===== config.mk =====
export PLATFORM = ihp-sg13g2
export DESIGN_NAME = div_period_meter_flat
export DESIGN_NICKNAME = d
export VERILOG_FILES = /design/src/rtl/div_period_meter_if.sv /design/src/rtl/div_period_meter.sv /design/src/flat_wrapper.sv
export SDC_FILE = /design/constraint.sdc
export NUM_CORES = 1
export LEC_CHECK = 0
export BUFFER_PORTS_ARGS = -buffer_cell sg13g2_buf_2
export CAP_MARGIN = 5
export CORE_ASPECT_RATIO = 1.2
export CORE_MARGIN = 24
export CORE_UTILIZATION = 50
export CTS_BUF_LIST = sg13g2_buf_4
export DETAILED_ROUTE_END_ITERATION = 16
export GPL_TIMING_DRIVEN = 0
export PLACE_DENSITY = 0.85
export RECOVER_POWER = 50
export SLEW_MARGIN = 30
export SYNTH_ARGS = -nofsm -noshare
export SYNTH_HDL_FRONTEND = slang
export SYNTH_SLANG_ARGS = --single-unit

===== constraint.sdc =====
create_clock -name clk -period 1.24 [get_ports clk]
set_input_delay 0.062 -clock clk [delete_from_list [all_inputs] [get_ports clk]]
set_output_delay 0.062 -clock clk [all_outputs]
set_load 0.01 [all_outputs]

===== src/rtl/div_period_meter_if.sv =====
// div_period_meter_if: signal bundle between a divided-clock source/consumer and the period meter.
//   CNT_W : width of the period fields (exp_period, period, high_time)
//   ERR_W : width of the mismatch counter
// The master modport drives sig_in/exp_period and reads the results.
// The slave modport is the meter's side.
interface div_period_meter_if #(
    parameter int unsigned CNT_W = 8,
    parameter int unsigned ERR_W = 8
);
    logic             sig_in;
    logic [CNT_W-1:0] exp_period;
    logic [CNT_W-1:0] period;
    logic             period_vld;
    logic             locked;
    logic [ERR_W-1:0] err_cnt;
    logic             timeout;
    logic [CNT_W-1:0] high_time;

    modport master (
        output sig_in, exp_period,
        input  period, period_vld, locked, err_cnt, timeout, high_time
    );

    modport slave (
        input  sig_in, exp_period,
        output period, period_vld, locked, err_cnt, timeout, high_time
    );
endinterface


===== src/rtl/div_period_meter.sv =====
// div_period_meter: measures the period of a slow divided clock in clk cycles.
// Ports:
//   clk        : system clock, rising edge
//   rst_n      : asynchronous active-low reset
//   mon.slave  : sig_in/exp_period in; period, period_vld, locked, err_cnt, timeout,
//                high_time out
// sig_in is synchronised (s1, s2) and edge-detected (s3). Each rising edge closes a
// period, which is compared against exp_period to drive lock and the mismatch count.
// No edge for 2^CNT_W-1 cycles raises timeout and drops back to idle.
// Optional macro DIV_PERIOD_METER_DUTY_EN adds the high_time measurement; without it
// high_time is tied to 0.
module div_period_meter #(
    parameter int unsigned CNT_W  = 8,
    parameter int unsigned LOCK_N = 4,
    parameter int unsigned ERR_W  = 8
) (
    input logic               clk,
    input logic               rst_n,
    div_period_meter_if.slave mon
);
    localparam logic [CNT_W-1:0] CntMax = '1;
    localparam logic [CNT_W-1:0] CntOne = CNT_W'(1);
    localparam logic [ERR_W-1:0] ErrMax = '1;
    localparam int unsigned      MatchW = 4;
    localparam logic [MatchW-1:0] LockN = MatchW'(LOCK_N);

    typedef enum logic {StIdle, StMeasure} state_e;

    state_e state_q, state_d;

    logic              s1_q, s2_q, s3_q;
    logic [CNT_W-1:0]  cnt_q, cnt_d;
    logic [CNT_W-1:0]  period_q, period_d;
    logic              period_vld_q, period_vld_d;
    logic              timeout_q, timeout_d;
    logic [MatchW-1:0] match_q, match_d;
    logic [ERR_W-1:0]  err_q, err_d;

    logic rise, period_done, timeout_evt, exp_hit;

    assign rise        = s2_q & ~s3_q;
    assign period_done = (state_q == StMeasure) && rise;
    // An edge in the same cycle the counter tops out is still a valid period.
    assign timeout_evt = (state_q == StMeasure) && !rise && (cnt_q == CntMax);
    assign exp_hit     = (mon.exp_period != '0) && (mon.exp_period == cnt_q);

    // State register
    always_ff @(posedge clk or negedge rst_n) begin
        if (!rst_n) begin
            state_q <= StIdle;
        end else begin
            state_q <= state_d;
        end
    end

    // Next-state logic
    always_comb begin
        state_d = state_q;
        case (state_q)
            StIdle:    if (rise) state_d = StMeasure;
            StMeasure: if (timeout_evt) state_d = StIdle;
        endcase
    end

    // Datapath next-state and registered outputs
    always_comb begin
        cnt_d        = cnt_q;
        period_d     = period_q;
        period_vld_d = 1'b0;
        timeout_d    = timeout_q;
        match_d      = match_q;
        err_d        = err_q;

        if (rise) begin
            cnt_d = CntOne;
        end else if (timeout_evt) begin
            cnt_d = '0;
        end else if (state_q == StMeasure) begin
            cnt_d = cnt_q + CntOne;
        end

        if (period_done) begin
            period_d     = cnt_q;
            period_vld_d = 1'b1;
            timeout_d    = 1'b0;
            if (exp_hit) begin
                if (match_q != LockN) match_d = match_q + MatchW'(1);
            end else begin
                match_d = '0;
                if (err_q != ErrMax) err_d = err_q + ERR_W'(1);
            end
        end else if (timeout_evt) begin
            timeout_d = 1'b1;
            match_d   = '0;
        end
    end

    always_ff @(posedge clk or negedge rst_n) begin
        if (!rst_n) begin
            s1_q         <= 1'b0;
            s2_q         <= 1'b0;
            s3_q         <= 1'b0;
            cnt_q        <= '0;
            period_q     <= '0;
            period_vld_q <= 1'b0;
            timeout_q    <= 1'b0;
            match_q      <= '0;
            err_q        <= '0;
        end else begin
            s1_q         <= mon.sig_in;
            s2_q         <= s1_q;
            s3_q         <= s2_q;
            cnt_q        <= cnt_d;
            period_q     <= period_d;
            period_vld_q <= period_vld_d;
            timeout_q    <= timeout_d;
            match_q      <= match_d;
            err_q        <= err_d;
        end
    end

    assign mon.period     = period_q;
    assign mon.period_vld = period_vld_q;
    assign mon.locked     = (match_q == LockN);
    assign mon.err_cnt    = err_q;
    assign mon.timeout    = timeout_q;

`ifdef DIV_PERIOD_METER_DUTY_EN
    logic [CNT_W-1:0] hcnt_q, hcnt_d;
    logic [CNT_W-1:0] high_time_q, high_time_d;

    // hcnt counts s2-high cycles since the last edge; the edge cycle itself counts as 1.
    always_comb begin
        hcnt_d      = hcnt_q;
        high_time_d = high_time_q;
        if (rise) begin
            hcnt_d = CntOne;
        end else if (state_q == StIdle) begin
            hcnt_d = '0;
        end else if (s2_q && (hcnt_q != CntMax)) begin
            hcnt_d = hcnt_q + CntOne;
        end

        if (period_done) begin
            high_time_d = hcnt_q;
        end else if ((state_q == StIdle) || timeout_evt) begin
            high_time_d = '0;
        end
    end

    always_ff @(posedge clk or negedge rst_n) begin
        if (!rst_n) begin
            hcnt_q      <= '0;
            high_time_q <= '0;
        end else begin
            hcnt_q      <= hcnt_d;
            high_time_q <= high_time_d;
        end
    end

    assign mon.high_time = high_time_q;
`else
    assign mon.high_time = '0;
`endif
endmodule

===== src/flat_wrapper.sv =====
// flat-port wrapper written by rule: the top's interface ports become plain ports
module div_period_meter_flat 
#(
    parameter int unsigned CNT_W  = 8,
    parameter int unsigned LOCK_N = 4,
    parameter int unsigned ERR_W  = 8
)
  (clk, rst_n, mon_sig_in, mon_exp_period, mon_period, mon_period_vld, mon_locked, mon_err_cnt, mon_timeout, mon_high_time);
  div_period_meter_if #(.CNT_W(CNT_W), .ERR_W(ERR_W)) mon_i ();
  input logic clk;
  input logic rst_n;
  input wire logic [$bits(mon_i.sig_in)-1:0] mon_sig_in;
  input wire logic [$bits(mon_i.exp_period)-1:0] mon_exp_period;
  output wire logic [$bits(mon_i.period)-1:0] mon_period;
  output wire logic [$bits(mon_i.period_vld)-1:0] mon_period_vld;
  output wire logic [$bits(mon_i.locked)-1:0] mon_locked;
  output wire logic [$bits(mon_i.err_cnt)-1:0] mon_err_cnt;
  output wire logic [$bits(mon_i.timeout)-1:0] mon_timeout;
  output wire logic [$bits(mon_i.high_time)-1:0] mon_high_time;
  assign mon_i.sig_in = mon_sig_in;
  assign mon_i.exp_period = mon_exp_period;
  assign mon_period = mon_i.period;
  assign mon_period_vld = mon_i.period_vld;
  assign mon_locked = mon_i.locked;
  assign mon_err_cnt = mon_i.err_cnt;
  assign mon_timeout = mon_i.timeout;
  assign mon_high_time = mon_i.high_time;
  div_period_meter #(.CNT_W(CNT_W), .LOCK_N(LOCK_N), .ERR_W(ERR_W)) u_core (.clk(clk), .rst_n(rst_n), .mon(mon_i));
endmodule

* Word-level counts from Yosys, hierarchy flattened *
Index checks and enable logic that the tools add are counted.

storage, ports and cells
  bits in registers = 34
  output and inout port bits = 27

operators by class
  $add $sub $neg = 3
  eq/ne operators = 6
  muxes and demuxes = 13
  bitwise gates (word level) = 4
  reduce and logical (&&, ||, !) cells = 10

operators with widths
  operator             count
  $mux 8               3
  $add 8x1->8 const B  2
  $mux 4               4
  $eq 8x8->1           1
  $eq 8x8->1 const B   1
  $ne 8x8->1 const B   1
  $reduce_bool 8->1    1
  $mux 1               5
  $add 4x1->4 const B  1
  $eq 4x3->1 const B   1
  $logic_and 1x1->1    4
  $ne 4x3->1 const B   1
  $ne 3x3->1 const B   1
  $not 1->1            3
  $reduce_and 3->1     1
  $reduce_bool 3->1    1
  $pmux 1 s2           1
  $reduce_and 2->1     1
  $reduce_bool 2->1    1
  $and 1x1->1          1
  $logic_not 1->1      1

* Logic depth before layout (Yosys ltp) *
Gate-level depths: netlist of run 1.

  depth in word-level cells = 7
  mapped depth = 7

* Least setup slack after synthesis of run 1 *
Ideal clock, no wire load.

  kind = reg-to-reg
  start point = register u_core.cnt_q[2]
  end point = register u_core.match_q[1]
  arrival = 0.913 ns
  data required time = 1.124 ns
  path slack = 0.212 ns
  cell stages (with the launch flop) = 7
  cells stage by stage = dfrbpq_1 xor2_1 nor4_2 nand3_1 buf_4 nor4_2 or3_1

on the way
  cells in the longest elaborated chain, start to end = 4
  elaborated cells between the ends (all ways) = 9
  those cells by class = eq/ne (3); mux (2); reduce/logical (4)

RTL lines
  what                                                         RTL line                                        text
  start: declaration                                           div_period_meter.sv:32                          logic [CNT_W-1:0] cnt_q, cnt_d;
  start signal: assignment                                     div_period_meter.sv:113                         cnt_q <= cnt_d;
  $eq 8x8->1 (on tied branches)                                div_period_meter.sv:45, div_period_meter.sv:44
  $logic_and 1x1->1 (on tied branches)                         div_period_meter.sv:45, div_period_meter.sv:44
  $ne 3x3->1 (no source line), or another cell as far along    n/a
  $reduce_and 2->1 (no source line) or $mux 4 (tied branches)  n/a
  end signal: assignment                                       div_period_meter.sv:117                         match_q <= match_d;
  end: declaration                                             div_period_meter.sv:36                          logic [MatchW-1:0] match_q, match_d;

Several ways; a longest one is shown, not always the timed one.
A chain may end at the register's enable or synchronous reset.

* Final worst setup path of run 1 *
  start point = register u_core.cnt_q[1]
  end point = register u_core.match_q[1]

The elaborated chain is that of the path after synthesis.

==> results of run 1 <==
## Yosys cell counts, types with 2 or more instances
cell type,instances,share of area
dfrbpq_1,34,0.56
nand2_1,12,0.029
nor2_1,12,0.029
xor2_1,11,0.054
xnor2_1,9,0.044
buf_1,8,0.020
inv_1,8,0.015
mux2_1,7,0.043
nand3_1,7,0.021
nand4_1,6,0.022
o21ai_1,5,0.015
nor4_1,4,0.015
nor4_2,4,0.029
and2_1,3,0.0092
nor3_1,3,0.0092
a21o_1,2,0.0086
a21oi_1,2,0.0061
a22oi_1,2,0.0073
## cell type report
cell class / instances / share of cell area
clock buffers: 9 / 0.03602
flip-flops and latches: 34 / 0.4622
repair buffers: 46 / 0.1166
inverters: 9 / 0.01501
multi-input cells: 99 / 0.3162
tie cells: 8 / 0.01601
clock inverters: 6 / 0.009004
plain buffers: 11 / 0.02901
## registers in the layout, summed over array words and instances (netlist names)
register,flops
u_core.mon.period,8
u_core.mon.err_cnt,8
u_core.mon.timeout,1
u_core.s1_q,1
u_core.state_q,1
u_core.cnt_q,8
u_core.s2_q,1
u_core.mon.period_vld,1
u_core.match_q,4
u_core.s3_q,1
## what timing repair did
item | 4_1_cts | 5_1_grt
gates resized for setup | 4 | 9
endpoints found under the setup margin | 17 | 13
pin swaps | 2 | 5
setup buffers | 5 | 3
hold endpoints to repair | 1 | 0
gates cloned | 0 | 0
hold buffers | 1 | 0
## worst max-delay path, stage by stage, from the launching register on
cell and delay, ns:
dfrbpq_2 0.22, xor2_1 0.12, nor4_2 0.18, nand3_1 0.13, buf_4 0.11, buf_4 0.10
nor4_2 0.08, or3_1 0.10
## per-stage QoR
stage,util,std cells,setup TNS [ns]
final,0.6520,222,0
after global routing,0.6520,222,0
after CTS,0.6419,219,0
after detailed placement,0.6005,198,-0.8823
after global placement,0.5900,190,0
after floorplan,-,161,0
## path summary, 6_finish.rpt
path,endpoint,slack [ns],cells after the start
max in group asynchronous,u_core.cnt_q[5]$_DFFE_PN0P_,0.72,3
worst max register to register,u_core.match_q[1]$_DFFE_PN0P_,0.09,7
worst min register to register,u_core.s2_q$_DFF_PN0_,0.20,0
worst max-delay path,u_core.match_q[1]$_DFFE_PN0P_,0.09,7
min in group asynchronous,u_core.mon.period[6]$_DFFE_PN0P_,0.22,2
worst min-delay path,u_core.s2_q$_DFF_PN0_,0.20,0
## power by group
part           internal (mW)  switching (mW)  total (mW)
sequential              1.75           0.135        1.89
combinational          0.228           0.211       0.440
clock                  0.280           0.250       0.530
## logic make-up (layout without fill, tap and decap cells)
family	count (synthesis)	after routing	synth area share
muxes	7	7	0.04279
xor gates and xnor gates	20	20	0.09780
and+or+nand+nor	60	60	0.1999
other	1	8	0.002445
AOI/OAI and AO/OA	12	12	0.04215
buffers and inverters	20	81	0.05379
DFF	34	34	0.5611
## layer usage
metal	track usage	vias to the layer above	routed length, microns
Metal3	0.08093	20	2459
Metal4	0	0	116
Metal5	0	-	0
Metal1	-	672	-
Metal2	0.1196	549	2638
==> results_dict.tcl, run 1 <==
set metrics [dict create \
    outcome "finished, final reports clean" \
    drv_slew 0 \
    hpwl_microns 3977 \
    power.density_nw_per_um2 787.6 \
    hp-class "register to register" \
    drive_gt1_frac 0.2342 \
    drt_iter0_drc 54 \
    grt_pass1_wl_microns 8200 \
    critPathLaunch "u_core.cnt_q[1]$_DFFE_PN0P_" \
    synth_area_sq_um 2968 \
    peakVddDrop_mv 6.706 \
    nWellTaps 0 \
    core_area_sq_um 5563 \
    p_total_mw 2.857 \
    fp.dieH_microns 132.4 \
    tightest_slew_ns 0.2276 \
    ant_nets 0 \
    hold_violations 0 \
    ioPinCount 38 \
    relSlewSlack 0.9092 \
    yosysSeqAreaShare 0.5611 \
    overflow 0 \
    drv_fanout 0 \
    htreeDepth 3 \
    fill_cells 301 \
    layout.area.seq_sq_um 1677 \
    fin_crit_sh 0.9314 \
    synth.avg_cell_area_sq_um 19.28 \
    grt_pass1_vias 1261 \
    r2r-start "u_core.cnt_q[1]$_DFFE_PN0P_" \
    fmax_mhz 865.8 \
    setup_viol 0 \
    cts_tree "done" \
    cts_inserted_buffers 9 \
    p_leak_nw 137.5 \
    wl_per_cell_microns 23.48 \
    rsz0062_at_grt "false" \
    post-route-drc-count 0 \
    antenna_cells 0 \
    antenna_found_initial 0 \
    yosysWarningCount 1 \
    crit_path_start_kind "register" \
    hold_start "u_core.s1_q$_DFF_PN0_" \
    die_area_sq_um 15670 \
    yosysUniqueCellTypes 33 \
    first_pass_iters 4 \
    layout_common_cells "28 x buf_1, 28 x dfrbpq_1, 23 x buf_2, 14 x inv_1" \
    synth-seq-cells 34 \
    root_buffer "buf_4" \
    initial_utilization 0.5336 \
    dpl_cell_area_sq_um 3340 \
    dr_total_vias 1241 \
    cp-end-kind "register" \
    cts.sinks 34 \
    preCtsSetupSlack_ns -0.08982 \
    final_nets 229 \
    synth_ff_type "dfrbpq_1" \
    viasPerCell 5.590 \
    clockBufferDepth 2 \
    max-cap-violations 0 \
    worstPathRequired_ns 1.35 \
    crit_fanout 8 \
    clock_latency_ns 0.22 \
    worst_hold_slack_ns 0.1958 \
    clk_pin_slew_ns 0.04 \
    synth_cells 154 \
    arrival_ns 1.26 \
    crit_type "register to register" \
    die_w_microns 118.3 \
    fin_skew_ns 0.004586 \
    grt_max_degree 9 \
    row_count 21 \
    wl_microns 5213 \
    multi_input_area_sq_um 1147 \
    io_buffers 29 \
    fin_ws_ns 0.08501 \
    groute.usage.overall 0.04907 \
    place.gp.congestion 0.5548 \
    period_needed_ns 1.155 \
    final_area_sq_um 3627 \
    area_delta_synth_final_pct 22.19 \
]
Note: power is estimated with default switching activity, not from simulation.
==> inputs of run 2 (changes only) <==
Settings changed: CORE_MARGIN 24 to not set, CORE_UTILIZATION 50 to 56, PLACE_DENSITY 0.85 to 0.92.
==> results_dict.tcl, run 2 (same netlist as run 1, synthesis figures left out) <==
set metrics [dict create \
    outcome "finished, final reports clean" \
    fin_cells 228 \
    viasPerCell 5.895 \
    cp-end-kind "register" \
    crit_fanout 7 \
    fill_cells 216 \
    die_w_microns 101.5 \
    switching_share 0.2162 \
    fin_skew_ns 0.004515 \
    row_count 20 \
    cp_slowest_cell "dfrbpq_2" \
    groute.usage.overall 0.07244 \
    dp_cells 198 \
    drive_gt1_frac 0.2325 \
    slowest_delay_ns 0.20 \
    ioPinCount 38 \
    fin_ws_ns 0.04410 \
    area_delta_synth_final_pct 24.76 \
    final_core_util 0.7449 \
    drv_slew 0 \
    drt_iter0_drc 97 \
    fin_setup_tns_ns 0 \
    cp_common_cell "nor4_2" \
    hp-class "register to register" \
    drv_fanout 0 \
    core_area_sq_um 4971 \
    wl_metal4_microns 289 \
    relSlewSlack 0.9031 \
    fin_crit_sh 0.9644 \
    seqPwrFrac 0.644 \
    switchingPower_mw 0.6260 \
    period_needed_ns 1.196 \
    clock_latency_ns 0.22 \
    crit_type "register to register" \
    hpwl_microns 4257 \
    final_nets 235 \
    wl_per_cell_microns 25.50 \
    cp_top_family "simple AND/OR/NAND/NOR gates" \
    clkPwrFrac 0.187 \
    p_comb_frac 0.170 \
    cp_cell_sequence "xor2_1, nor4_2, nand3_1, buf_4, buf_16, nor4_2, or3_1" \
    cts_inserted_buffers 9 \
    die_area_sq_um 11640 \
    crit_path_start_kind "register" \
    antenna_cells 0 \
    htreeDepth 3 \
    fp.dieH_microns 114.8 \
    io_buffers 29 \
    grt_pass1_vias 1334 \
    first_pass_iters 4 \
    max-cap-violations 0 \
    setup_viol 0 \
    antenna_found_initial 0 \
    clk_pin_slew_ns 0.04 \
    ant_nets 0 \
    arrival_ns 1.30 \
    grt_pass1_wl_microns 8870 \
    hold_violations 0 \
    post-route-drc-count 0 \
    fmax_mhz 836.2 \
    power.density_nw_per_um2 782.0 \
    layout_common_cells "36 x buf_1, 27 x dfrbpq_1, 20 x buf_2, 14 x inv_1, 13 x buf_4" \
    p_int_mw 2.270 \
    initial_utilization 0.5971 \
    rsz0062_at_grt "true" \
    crit_buf_inv 2 \
    preCtsSetupSlack_ns -0.1707 \
    overflow 0 \
    root_buffer "buf_4" \
    grt_max_degree 9 \
    cts_tree "done" \
    nWellTaps 0 \
    tightest_slew_ns 0.2430 \
    place.gp.congestion 0.5384 \
    clockBufferDepth 2 \
    p_leak_nw 102.6 \
    peakVddDrop_mv 6.985 \
    cts.sinks 34 \
    p_total_mw 2.896 \
    metal2_length_microns 3156 \
    wl_microns 5815 \
    wl_metal3_microns 2369 \
    final_common_cell "buf_1" \
    dr_total_vias 1344 \
    worstPathRequired_ns 1.35 \
]
-- run 2: path summary, 6_finish.rpt --
kind                                                   from                          endpoint  slack [ns]  depth (start not counted)
worst max-delay path            u_core.cnt_q[1]$_DFFE_PN0P_     u_core.match_q[1]$_DFFE_PN0P_        0.04                          7
worst min-delay path                  u_core.s1_q$_DFF_PN0_             u_core.s2_q$_DFF_PN0_        0.20                          0
worst max register to register  u_core.cnt_q[1]$_DFFE_PN0P_     u_core.match_q[1]$_DFFE_PN0P_        0.04                          7
worst min register to register        u_core.s1_q$_DFF_PN0_             u_core.s2_q$_DFF_PN0_        0.20                          0
max in group asynchronous                             rst_n  u_core.mon.period[0]$_DFFE_PN0P_        0.45                          4
min in group asynchronous                             rst_n  u_core.mon.period[2]$_DFFE_PN0P_        0.21                          2
-- run 2: cell type report --
type / instances / area, sq um / share of cell area
multi-input combinational: 99 / 1163 / 0.3141
timing repair buffer: 52 / 480.8 / 0.1298
inverter: 9 / 54.43 / 0.01470
clock inverter: 6 / 32.66 / 0.008819
buffer: 11 / 105.2 / 0.02842
clock buffer: 9 / 130.6 / 0.03528
tie: 8 / 58.06 / 0.01568
sequential: 34 / 1678 / 0.4532
-- run 2: repair_timing --
item / 4_1_cts / 5_1_grt
endpoints found under the setup margin: 17 / 12
endpoints found under the hold margin: 1 / 0
gates resized for setup: 11 / 6
hold buffers: 1 / 0
setup buffers: 10 / 5
pin swaps: 7 / 12
-- run 2: power by group through the flow --
stage	combinational [mW]	clock, mW	sequential, mW
after floorplan	0.225	0	1.89
after global placement	0.413	0	1.88
after detailed placement	0.438	0	1.90
after CTS	0.486	0.551	1.87
after global routing	0.538	0.589	1.88
final	0.492	0.540	1.86
-- run 2: stage by stage --
stage	hold WS (ns)	instance area (sq um)
finish	0.1997	3703
global route	0.2061	3703
CTS	0.2013	3642
detailed placement	0.1535	3340
global placement	0.1530	3282
floorplan	0.09423	3019
-- run 2: layer usage --
metal / GRT usage / up-vias / part of all wire
Metal1: - / 680 / -
Metal2: 0.2130 / 614 / 0.54
Metal3: 0.09679 / 50 / 0.41
Metal4: 0 / 0 / 0.050
Metal5: 0 / - / 0
==> inputs of run 3 (changes only) <==
Settings changed: ABC_AREA set to 1, CORE_UTILIZATION 56 to 57, CTS_CLUSTER_DIAMETER set to 120.
==> results_dict.tcl, run 3 <==
set metrics [dict create \
    outcome "finished, final reports clean" \
    p_total_mw 2.928 \
    relSlewSlack 0.9090 \
    clockBufferDepth 2 \
    fp.dieH_microns 118.2 \
    top_usage_layer "Metal2" \
    cp_common_cell "buf_8" \
    use_metal3 0.09387 \
    ant_nets 0 \
    crit_fanout 8 \
    die_area_sq_um 12330 \
    synth_top_area_frac 0.5069 \
    drt_iter0_drc 120 \
    clk_pin_slew_ns 0.04 \
    synth_cells 231 \
    htreeDepth 3 \
    core_area_sq_um 5449 \
    hp-class "input port to register" \
    fmax_mhz 852.3 \
    grt_pass1_wl_microns 9554 \
    synth_ff_type "dfrbpq_1" \
    synth_common_cells "51 x nand2_1, 37 x nor2_1, 34 x dfrbpq_1, 32 x inv_1, 11 x o21ai_1" \
    synth.avg_cell_area_sq_um 14.22 \
    ioPinCount 38 \
    p_leak_nw 112.8 \
    grt_pass1_vias 1572 \
    worstPathRequired_ns 1.32 \
    antenna_found_initial 0 \
    initial_utilization 0.6031 \
    synth.area.top_cells "dfrbpq_1 51%, nand2_1 11%, nor2_1 8.2%" \
    final_core_util 0.7279 \
    arrival_ns 1.25 \
    yosysUniqueCellTypes 23 \
    cts_inserted_buffers 9 \
    cp_cell_sequence "nor2b_2, inv_2, nor2_2, buf_8, nand2_2, nor2_2, buf_8, buf_8, nand2_1, o21ai_1" \
    fin_skew_ns 0.005503 \
    drive_gt1_frac 0.2013 \
    setup_viol 0 \
    tightest_slew_ns 0.2282 \
    overflow 0 \
    final_common_cell "nand2_1" \
    cp_top_family "simple AND/OR/NAND/NOR gates" \
    grtUsagemetal2 0.1995 \
    drv_slew 0 \
    power.density_nw_per_um2 738.3 \
    cts.sinks 34 \
    fin_setup_tns_ns 0 \
    period_needed_ns 1.173 \
    antenna_cells 0 \
    cts_tree "done" \
    cp-end-kind "register" \
    crit_buf_inv 4 \
    root_buffer "buf_4" \
    dr_total_vias 1624 \
    yosysTopAreaCell "dfrbpq_1" \
    slowest_delay_ns 0.19 \
    place.gp.congestion 0.4864 \
    fill_cells 266 \
    clock_latency_ns 0.21 \
    r2r_setup_slack_ns 0.07 \
    synth-seq-cells 34 \
    hold_violations 0 \
    preCtsSetupSlack_ns -0.2825 \
    yosysMostFrequentCell "nand2_1" \
    post-route-drc-count 0 \
    layout.area.seq_sq_um 1680 \
    grt_max_degree 9 \
    layout_common_cells "46 x nand2_1, 38 x buf_1, 33 x inv_1, 30 x nor2_1, 26 x dfrbpq_1" \
    final_nets 305 \
    yosysSeqAreaShare 0.5069 \
    max-cap-violations 0 \
    cp_slowest_cell "dfrbpq_1" \
    first_pass_iters 5 \
    io_buffers 29 \
    nWellTaps 0 \
    final_area_sq_um 3966 \
    die_w_microns 104.3 \
    dpl_cell_area_sq_um 3658 \
    crit_type "register to register" \
    wl_microns 6022 \
    groute.usage.overall 0.07023 \
    yosysWarningCount 1 \
    peakVddDrop_mv 11.83 \
    drv_fanout 0 \
    wl_per_cell_microns 20.21 \
    area_delta_synth_final_pct 20.71 \
    hpwl_microns 4670 \
    row_count 21 \
    multi_input_area_sq_um 1386 \
    fin_ws_ns 0.06673 \
    crit_path_start_kind "register" \
    grt_use_metal4 0.001178 \
    synth_area_sq_um 3286 \
    viasPerCell 5.450 \
    fin_crit_sh 0.9462 \
]
[run 3: worst reg2reg max path, stage delays in order, from the launching register on]
cell and delay (ns):
dfrbpq_1 0.19, nor2b_2 0.13, inv_2 0.06, nor2_2 0.11
buf_8 0.11, nand2_2 0.07, nor2_2 0.10, buf_8 0.10
buf_8 0.08, nand2_1 0.05, o21ai_1 0.05
[run 3: path summary, 6_finish.rpt]
kind,from,endpoint,cells after the start
hold reg to reg,u_core.s1_q$_DFF_PN0_,u_core.s2_q$_DFF_PN0_,0
min in group asynchronous,rst_n,u_core.mon.period[3]$_DFFE_PN0P_,2
hold / removal,mon_exp_period[3],u_core.match_q[3]$_DFFE_PN0P_,5
setup / recovery,u_core.s2_q$_DFF_PN0_,u_core.mon.err_cnt[5]$_DFFE_PN0P_,10
setup reg to reg,u_core.s2_q$_DFF_PN0_,u_core.mon.err_cnt[5]$_DFFE_PN0P_,10
max in group asynchronous,rst_n,u_core.mon.err_cnt[6]$_DFFE_PN0P_,4
[run 3: final cells by class]
| cell class | count | area share |
|---|---|---|
| Timing Repair Buffer | 45 | 0.09881 |
| Clock buffer | 9 | 0.03294 |
| Sequential cell | 34 | 0.4236 |
| Tie cell | 8 | 0.01464 |
| Multi-Input combinational cell | 152 | 0.3495 |
| Clock inverter | 6 | 0.008234 |
| Inverter | 34 | 0.04986 |
| Buffer | 10 | 0.02242 |
[run 3: cells by family (layout without fill, tap and decap cells)]
family	count (synthesis)	after routing	share of synthesized area
xor+xnor	14	14	0.06184
buf+inv	44	104	0.08448
flops	34	34	0.5069
simple gates	115	115	0.2777
other cells	1	8	0.002209
compound gates	23	23	0.06681
[run 3: per-layer routing]
layer | wire [microns] | vias to the layer above
Metal1 | - | 864
Metal2 | 3390 | 699
Metal3 | 2278 | 59
Metal5 | 24 | -
Metal4 | 328 | 2
[run 3: report_power, final]
group          internal [mW]  switching [mW]
Combinational          0.233           0.312
Clock                  0.280           0.257
Sequential              1.73           0.113
Total                   2.25           0.682
[run 3: timing repair]
item                       4_1_cts  5_1_grt
hold endpoints to repair         1        0
gates resized for setup         14       18
setup endpoints to repair       18       12
pin swaps                        1        6
setup buffers                    2        6
hold buffers                     1        0
cloned                           0        0
[run 3: stage by stage]
step,std cells,hold WS (ns)
finish,298,0.1782
global route,298,0.1984
CTS,293,0.1684
detailed placement,275,0.1552
global placement,267,0.1537
floorplan,238,0.09423
